### src/rtl/floating_add_mul.sv
// Single-cycle binary32 adder/multiplier with registered result; subnormals flush to zero.
// Define FLOATING_ROUND_NEAREST_EN for round-to-nearest-even, otherwise results truncate.
module floating_add_mul #(
   parameter logic [31:0] NAN_VALUE = 32'h7FC0_0000
) (
   input  logic        clk,
   input  logic        rst_n,
   input  logic        valid_in,
   input  logic        op,
   input  logic [31:0] a,
   input  logic [31:0] b,
   output logic [31:0] result,
   output logic        valid_out
);

   logic        sa, sb;
   logic [7:0]  ea, eb;
   logic [23:0] ma, mb;
   logic        a_zero, b_zero, a_inf, b_inf, a_nan, b_nan;

   assign sa     = a[31];
   assign sb     = b[31];
   assign ea     = a[30:23];
   assign eb     = b[30:23];
   assign ma     = {1'b1, a[22:0]};
   assign mb     = {1'b1, b[22:0]};
   assign a_zero = (ea == 8'h00);
   assign b_zero = (eb == 8'h00);
   assign a_inf  = (ea == 8'hFF) && (a[22:0] == '0);
   assign b_inf  = (eb == 8'hFF) && (b[22:0] == '0);
   assign a_nan  = (ea == 8'hFF) && (a[22:0] != '0);
   assign b_nan  = (eb == 8'hFF) && (b[22:0] != '0);

   // add path: 27-bit working format = 24-bit mantissa, guard, round, sticky
   logic               a_big, sl, ss;
   logic [7:0]         el, es, ediff;
   logic [23:0]        ml, ms;
   logic [5:0]         sh_amt;
   logic [49:0]        sh_vec;
   logic [26:0]        al_large, al_small, add_norm;
   logic [27:0]        sum;
   logic [4:0]         lz;
   logic signed [9:0]  add_exp;
   logic               add_zero;

   always_comb begin
      a_big    = (a[30:0] >= b[30:0]);
      el       = a_big ? ea : eb;
      es       = a_big ? eb : ea;
      ml       = a_big ? ma : mb;
      ms       = a_big ? mb : ma;
      sl       = a_big ? sa : sb;
      ss       = a_big ? sb : sa;
      ediff    = el - es;
      // beyond 40 the hidden bit still lands in the sticky field
      sh_amt   = (ediff > 8'd40) ? 6'd40 : ediff[5:0];
      sh_vec   = {ms, 26'b0} >> sh_amt;
      al_small = {sh_vec[49:24], |sh_vec[23:0]};
      al_large = {ml, 3'b000};
      if (sl == ss)
         sum = {1'b0, al_large} + {1'b0, al_small};
      else
         sum = {1'b0, al_large} - {1'b0, al_small};
      lz = '0;
      for (int unsigned i = 0; i < 27; i++)
         if (sum[i]) lz = 5'(26 - i);
      if (sum[27]) begin
         add_norm = {sum[27:2], |sum[1:0]};
         add_exp  = $signed({2'b00, el}) + 10'sd1;
      end else begin
         add_norm = sum[26:0] << lz;
         add_exp  = $signed({2'b00, el}) - $signed({5'b00000, lz});
      end
      add_zero = (sum == '0);
   end

   logic [47:0]        prod;
   logic signed [9:0]  mul_exp_base, mul_exp;
   logic [26:0]        mul_norm;

   always_comb begin
      prod         = ma * mb;
      mul_exp_base = $signed({2'b00, ea}) + $signed({2'b00, eb}) - 10'sd127;
      if (prod[47]) begin
         mul_norm = {prod[47:22], |prod[21:0]};
         mul_exp  = mul_exp_base + 10'sd1;
      end else begin
         mul_norm = {prod[46:21], |prod[20:0]};
         mul_exp  = mul_exp_base;
      end
   end

   logic               pre_sign, rnd_up;
   logic [23:0]        pre_mant;
   logic [2:0]         pre_grs;
   logic signed [9:0]  pre_exp, rnd_exp;
   logic [24:0]        rnd_mant;
   logic [22:0]        rnd_frac;
   logic [31:0]        rounded, calc;

`ifndef FLOATING_ROUND_NEAREST_EN
   logic grs_unused;
   assign grs_unused = ^pre_grs;
`endif

   always_comb begin
      pre_sign = op ? (sa ^ sb) : sl;
      pre_mant = op ? mul_norm[26:3] : add_norm[26:3];
      pre_grs  = op ? mul_norm[2:0] : add_norm[2:0];
      pre_exp  = op ? mul_exp : add_exp;
`ifdef FLOATING_ROUND_NEAREST_EN
      rnd_up   = pre_grs[2] & (pre_grs[1] | pre_grs[0] | pre_mant[0]);
`else
      rnd_up   = 1'b0;
`endif
      rnd_mant = {1'b0, pre_mant} + {24'b0, rnd_up};
      if (rnd_mant[24]) begin
         rnd_exp  = pre_exp + 10'sd1;
         rnd_frac = rnd_mant[23:1];
      end else begin
         rnd_exp  = pre_exp;
         rnd_frac = rnd_mant[22:0];
      end
      if (rnd_exp >= 10'sd255)
         rounded = {pre_sign, 8'hFF, 23'b0};
      else if (rnd_exp <= 10'sd0)
         rounded = {pre_sign, 31'b0};
      else
         rounded = {pre_sign, rnd_exp[7:0], rnd_frac};
   end

   always_comb begin
      calc = rounded;
      if (a_nan || b_nan ||
          (op  && ((a_inf && b_zero) || (a_zero && b_inf))) ||
          (!op && a_inf && b_inf && (sa != sb)))
         calc = NAN_VALUE;
      else if (a_inf || b_inf)
         calc = op ? {sa ^ sb, 8'hFF, 23'b0} : (a_inf ? a : b);
      else if (op && (a_zero || b_zero))
         calc = {sa ^ sb, 31'b0};
      else if (!op && a_zero && b_zero)
         calc = {sa & sb, 31'b0};
      else if (!op && a_zero)
         calc = b;
      else if (!op && b_zero)
         calc = a;
      else if (!op && add_zero)
         calc = '0;
   end

   always_ff @(posedge clk or negedge rst_n) begin
      if (!rst_n) begin
         result    <= '0;
         valid_out <= 1'b0;
      end else begin
         valid_out <= valid_in;
         if (valid_in)
            result <= calc;
      end
   end

endmodule

### config.mk
export PLATFORM = asap7
export DESIGN_NAME = floating_add_mul
export DESIGN_NICKNAME = d
export VERILOG_FILES = /design/src/rtl/floating_add_mul.sv
export SDC_FILE = /design/constraint.sdc
export NUM_CORES = 2
export LEC_CHECK = 0
export BUFFER_PORTS_ARGS = -buffer_cell BUFx2_ASAP7_75t_R
export CELL_PAD_IN_SITES_DETAIL_PLACEMENT = 0
export CELL_PAD_IN_SITES_GLOBAL_PLACEMENT = 1
export CORE_ASPECT_RATIO = 1.5
export CORE_MARGIN = 1
export CORE_UTILIZATION = 45
export CORNER = BC
export DETAILED_ROUTE_END_ITERATION = 8
export HOLD_SLACK_MARGIN = 8.0
export PLACE_DENSITY_LB_ADDON = 0.1
export SETUP_SLACK_MARGIN = 5.0
export SYNTH_ARGS = -nofsm -noshare
export SYNTH_HDL_FRONTEND = slang
export SYNTH_SLANG_ARGS = --single-unit
### constraint.sdc
# times in ps, capacitances in fF
create_clock -name clk -period 1140 [get_ports clk]
set_input_delay 228 -clock clk [delete_from_list [all_inputs] [get_ports clk]]
set_output_delay 228 -clock clk [all_outputs]
set_load 5 [all_outputs]
======== Word-level counts from Yosys, hierarchy flattened ========
Index checks and enable logic that the tools add are counted.
cells by class
  magnitude comparators ................... 4
  bitwise gates (word level) .............. 2
  reduce and logical (&&, ||, !) cells .... 33
  multiplexer cells ....................... 53
  shift operators ......................... 2
  equal/unequal tests ..................... 4
  add/sub/neg operators ................... 8
  multipliers ............................. 1
operator list
  cell                     number
  $mux W32                 9
  $mux W5                  27
  $mux W23                 3
  $mux W31                 2
  $mux W26                 2
  $shr A50 B6 Y50          1
  $mul A24 B24 Y48         1
  $logic_not A23 Y1        2
  $reduce_bool A23 Y1      2
  $ge A31 B31 Y1           1
  $mux W10                 3
  $add A27 B27 Y28         1
  $logic_not A28 Y1        1
  $mux W28                 1
  $sub A27 B27 Y28         1
  $shl A27 B5 Y26          1
  $reduce_or A24 Y1        1
  $reduce_or A22 Y1        1
  $reduce_or A21 Y1        1
  $eq A8 B8 Y1 const B     2
  $logic_not A8 Y1         2
  $mux W8                  2
  $logic_and A1 B1 Y1      15
  $add A10 B2 Y10 const B  1
  17 further kinds         24
word-level totals
  register bits ........................... 33
  output and inout port bits .............. 33
  input port bits ......................... 68
  logic and storage cells ................. 109

======== Depth between registers and ports, before layout ========
  word-level depth ........................ 49
  gate-level depth with buffers ........... 46
  depth with buffers taken out ............ 41

======== Worst setup path before layout ========
OpenSTA, ideal clock, no wires.
  path kind ............................... input -> register
  from .................................... input a[1]
  to ...................................... register result[23]
  arrival time ............................ 1245.6 ps
  setup time .............................. 14.9 ps
  cell stages on the path ................. 45
  setup slack ............................. -120.5 ps
  buffers on the path ..................... 4
  required time ........................... 1125.1 ps
  cells stage by stage .................... BUFx2 BUFx2 BUFx2 BUFx2 AND2x2 FAx1 INVx1 FAx1 AND2x2 AO21x1 AO22x1 AO32x1 XOR2x2 XOR2x2 FAx1 XOR2x2 OA211x2 AOI21x1 [9 not listed] NOR3x1 OA21x2 AOI211x1 AOI211x1 OAI21x1 AOI21x1 AO21x1 NOR2x1 OR3x1 OR4x1 OR3x1 XNOR2x2 AO32x1 NOR2x1 AND5x2 AO31x2 AO221x2 OA222x2
on the way
  word-level cells in the longest chain between the ends .. 49
  elaborated cells on any way between the ends .. 78
  classes of those cells .................. add/sub (5); mul (1); order compare (4); eq/ne (1); shift (1); mux (49); reduce/logical (17)
ends and longest elaborated chain
  element                                                      RTL line  source
  start: declaration                                           10        input logic [31:0] a,
  $ge A31 B31 Y1                                               47        a_big = (a[30:0] >= b[30:0]);
  $mux W8 (on tied branches)                                   48, 49
  $sub A8 B8 Y8                                                54        ediff = el - es;
  $gt A8 B6 Y1                                                 56        sh_amt = (ediff > 8'd40) ? 6'd40 : ediff[5:0];
  $mux W6                                                      56
  $shr A50 B6 Y50                                              57        sh_vec = {ms, 26'b0} >> sh_amt;
  $reduce_or A24 Y1                                            58        al_small = {sh_vec[49:24], |sh_vec[23:0]};
  $sub A27 B27 Y28 / $add A27 B27 Y28 (equally long branches)  63, 61
  [33 not listed]                                              --
  $mux W31                                                     124       if (rnd_exp >= 10'sd255)
  $mux W32                                                     148       else if (!op && add_zero)
  $mux W32                                                     146       else if (!op && b_zero)
  $mux W32                                                     144       else if (!op && a_zero)
  $mux W32                                                     142       else if (!op && a_zero && b_zero)
  $mux W32                                                     140       else if (op && (a_zero || b_zero))
  $mux W32                                                     138       else if (a_inf || b_inf)
  $mux W32 (*)                                                 134       if (a_nan || b_nan ||
  end signal: assignment                                       159       result <= calc;
  end: declaration                                             12        output logic [31:0] result,
Every way passes the cells marked *; elsewhere a longest branch is shown, timed or not.
A chain may end at the register's enable or synchronous reset.

======== Worst setup path in the final report ========
  from .................................... input b[28]
  to ...................................... register result[24]
on the way
  word-level cells in the longest chain between the ends .. 49
  elaborated cells on any way between the ends .. 82
  classes of those cells .................. add/sub (8); order compare (4); eq/ne (2); shift (1); mux (47); reduce/logical (20)
ends and longest elaborated chain
  element                                                      RTL line  source
  start: declaration                                           11        input logic [31:0] b,
  $ge A31 B31 Y1                                               47
  $mux W8 (on tied branches)                                   48, 49
  $sub A8 B8 Y8                                                54
  $gt A8 B6 Y1                                                 56
  $mux W6                                                      56
  $shr A50 B6 Y50                                              57
  $reduce_or A24 Y1                                            58
  $sub A27 B27 Y28 / $add A27 B27 Y28 (equally long branches)  63, 61
  [33 not listed]                                              --
  $mux W31                                                     124
  $mux W32                                                     148
  $mux W32                                                     146
  $mux W32                                                     144
  $mux W32                                                     142
  $mux W32                                                     140
  $mux W32                                                     138
  $mux W32 (*)                                                 134
Marked as above.

==> results by group <==
CTS
  – CTS Buf Count: 5
  – H-tree depth: 2
  – Clock latency on the worst-skew pair: 38 ps
  – Clock Pin Slew Worst Setup and Hold Paths: 12 ps
  – Clock sink count: 33
  – Clock Root Buffer: BUFx8
  – TritonCTS clock tree: built
  – Max Root-Sink Buffers: 2

Cells and area
  – Diode count: 0
  – P&R area growth vs syn: 18.6%
  – Reg area: 12.5 um^2
  – Nets@finish: 5761
  – Most common cell after layout, fill and taps aside: INVx1
  – Most frequent cells in the layout: 913 x INVx1, 813 x BUFx3, 704 x AND2x2
  – Area of the multi-input gates: 401 um^2
  – Layout fillers: 6406
  – Core Util, Final: 53.8%
  – Fraction of layout instances using a drive strength above 1: 48.9%

Timing
  – Fin worst setup slack: -7.03 ps
  – Worst Hold Slack: 46.8 ps
  – Fin crit period: 1147 ps
  – Total Negative Setup Slacks: -75.6 ps
  – Slew @ Worst Pin: 181 ps
  – RSZ-0062 raised after global routing: true
  – Normalized max-slew margin: 43.3%
  – Tcrit/Tclk final: 101%
  – Clock Skews: 0 ps
  – Final Hold Viols: 0
  – Final setup violation count: 14
  – Max-slew violation count: 0
  – Fmax: 872 MHz

Critical path
  – Slowest-stage cell, CP: OR5x1
  – CP Max Fanout: 8
  – Critical path required time: 1164 ps
  – Crit. End Element: register
  – Critical path arrival: 1171 ps
  – CP peak stage delay: 37 ps
  – Setup crit start kind: input pin
  – Cell mode on critical path: OA211x2
  – WS Path Type: input pin to register

Detailed routing
  – Vias: 42200
  – Routed wire length: 16000 um
  – Final ANT Viol Nets: 0
  – Post-DR vias/cell: 7.55
  – First-pass iteration count of the detailed router: 4
  – Drt wl/cell: 2.87 um
  – DRC: 0
  – Iter 0 DRT Violations: 983

Synthesis
  – Sequential element share of the synthesized area: 2.65%
  – Yosys warns: 1
  – #FFs+latches synth: 33
  – Cells after Synth: 4453
  – Avg Cell Area, Syn: 0.106 um^2
  – Synth cell types: 53
  – Synth Cell Area: 472 um^2
  – Ys flop type: DFFASRHQNx1
  – FFs w/ async S/R, synth: 100%

Global routing
  – Vias in the first global route: 38700
  – All-layer global routing usage: 15.9%
  – Pin count of the biggest net entering global routing: 56
  – First-pass GRT wire length: 23000 um
  – Remaining Overflow, GRT: 0

Outcome
  – Status: finished, violations left
  – Failing checks: setup timing

Floorplan
  – Effective utilization at floorplan: 45.4%
  – Chip height: 41.7 um
  – Std-Cell Rows: 146
  – I/O pin cnt: 101
  – Total core area: 0.00104 mm^2
  – DIE AREA: 0.00119 mm^2
  – Die X: 28.5 um

Placement
  – Routability congestion estimate: 0.663
  – Final HPWL DP: 13800 um
  – Count of input and output buffers: 100

Flow run
  – Max-cap violations: 0

Hold path
  – Worst hold path class: register to register
## flip-flops by register name, indices dropped and copies added (netlist names)
register,flops
valid_out,1
result,32
## synth_stat cells (3+ instances only)
master / instances / area [um^2]
INVx1: 915 / 40.0
AND2x2: 723 / 63.2
FAx1: 470 / 95.9
AO21x1: 267 / 23.4
BUFx2: 259 / 18.9
XNOR2x2: 191 / 30.6
NAND2x1: 188 / 16.4
OA21x2: 131 / 13.4
OA211x2: 123 / 14.3
NOR2x1: 108 / 9.45
AND3x1: 101 / 8.84
OR3x1: 85 / 7.44
OR2x2: 81 / 7.09
XOR2x2: 75 / 12.0
MAJx2: 71 / 9.32
OAI21x1: 66 / 7.70
AOI21x1: 58 / 6.77
AO32x1: 56 / 6.53
OR4x1: 48 / 4.90
AO221x1: 47 / 6.85
AO22x1: 44 / 5.77
AO211x2: 34 / 7.93
AND4x1: 33 / 3.37
DFFASRHQNx1: 33 / 12.5
AOI211x1: 32 / 5.60
OR5x1: 20 / 2.33
AO31x2: 18 / 4.20
NAND3x1: 18 / 2.89
AOI22x1: 17 / 2.48
OA22x2: 16 / 2.33
NOR3x1: 15 / 2.41
BUFx3: 13 / 1.14
OA222x2: 13 / 2.27
OA31x2: 13 / 2.84
OAI22x1: 13 / 1.90
AOI221x1: 11 / 2.25
AO222x2: 10 / 1.75
AND5x1: 8 / 0.933
BUFx4f: 4 / 0.467
NAND2x2: 3 / 0.437
OA33x2: 3 / 0.437
## metrics by stage
step | cells | setup slack, ps | area (um^2)
2_1_floorplan | 4485 | -69.9 | 476
3_3_place_gp | 5514 | -59.6 | 549
3_5_place_dp | 5514 | -67.3 | 549
4_1_cts | 5548 | 5.18 | 554
5_1_grt | 5590 | -28.8 | 560
6_report | 5590 | -7.03 | 560
## worst max-delay path, delay by kind of cell
kind            cells  cell delay, ps
simple gates        6             151
buf+inv             6              84
xor+xnor            3              81
fa+ha+maj           4              92
compound gates     22             517
## what timing repair did
action	4_1_cts	5_1_grt
pin swaps	56	138
gates cloned	3	6
hold buffers	0	0
endpoints found under the setup margin	31	31
endpoints found under the hold margin	0	0
gates resized for setup	22	79
setup buffers	23	36
## kinds of logic after synthesis
group | count (synthesis) | share of synthesized area (%)
AND/OR/NAND/NOR | 1438 | 27.7
other | 1 | 0.00926
XOR/XNOR | 268 | 9.11
buffers and inverters | 1193 | 12.9
AO/OA/AOI/OAI | 979 | 25.4
flip-flops | 33 | 2.65
adder cells (fa/ha/maj) | 541 | 22.3
## layout make-up
class / count / share of cell area [%]
tap: 366 / 1.90
multi-input combinational: 3228 / 71.6
clock inverter: 1 / 0.0130
timing repair buffer: 1006 / 16.6
inverter: 916 / 7.16
sequential: 33 / 2.23
tie: 33 / 0.258
clock buffer: 7 / 0.200
## final timing paths
kind,depth (start not counted),to,slack (ps),startpoint
hold / removal,1,result[18],47,result[18]
setup reg to reg,3,result[11],1032,result[11]
hold reg to reg,1,result[18],47,result[18]
min in group asynchronous,1,valid_out,207,rst_n
max in group asynchronous,1,result[12],903,rst_n
setup / recovery,41,result[24],-7,b[28]
## routing by layer
metal / GRT usage (%) / up-vias / wire, um
M7: 0.0833 / - / 9
M6: 0 / 2 / 5
M5: 3.36 / 5 / 549
M4: 1.76 / 317 / 1300
M3: 38.9 / 2466 / 9340
M2: 31.4 / 24500 / 4830
M1: - / 14900 / -
Power is not shown: default switching activity piles up to over one toggle a cycle in this logic, so the estimate is an artifact.
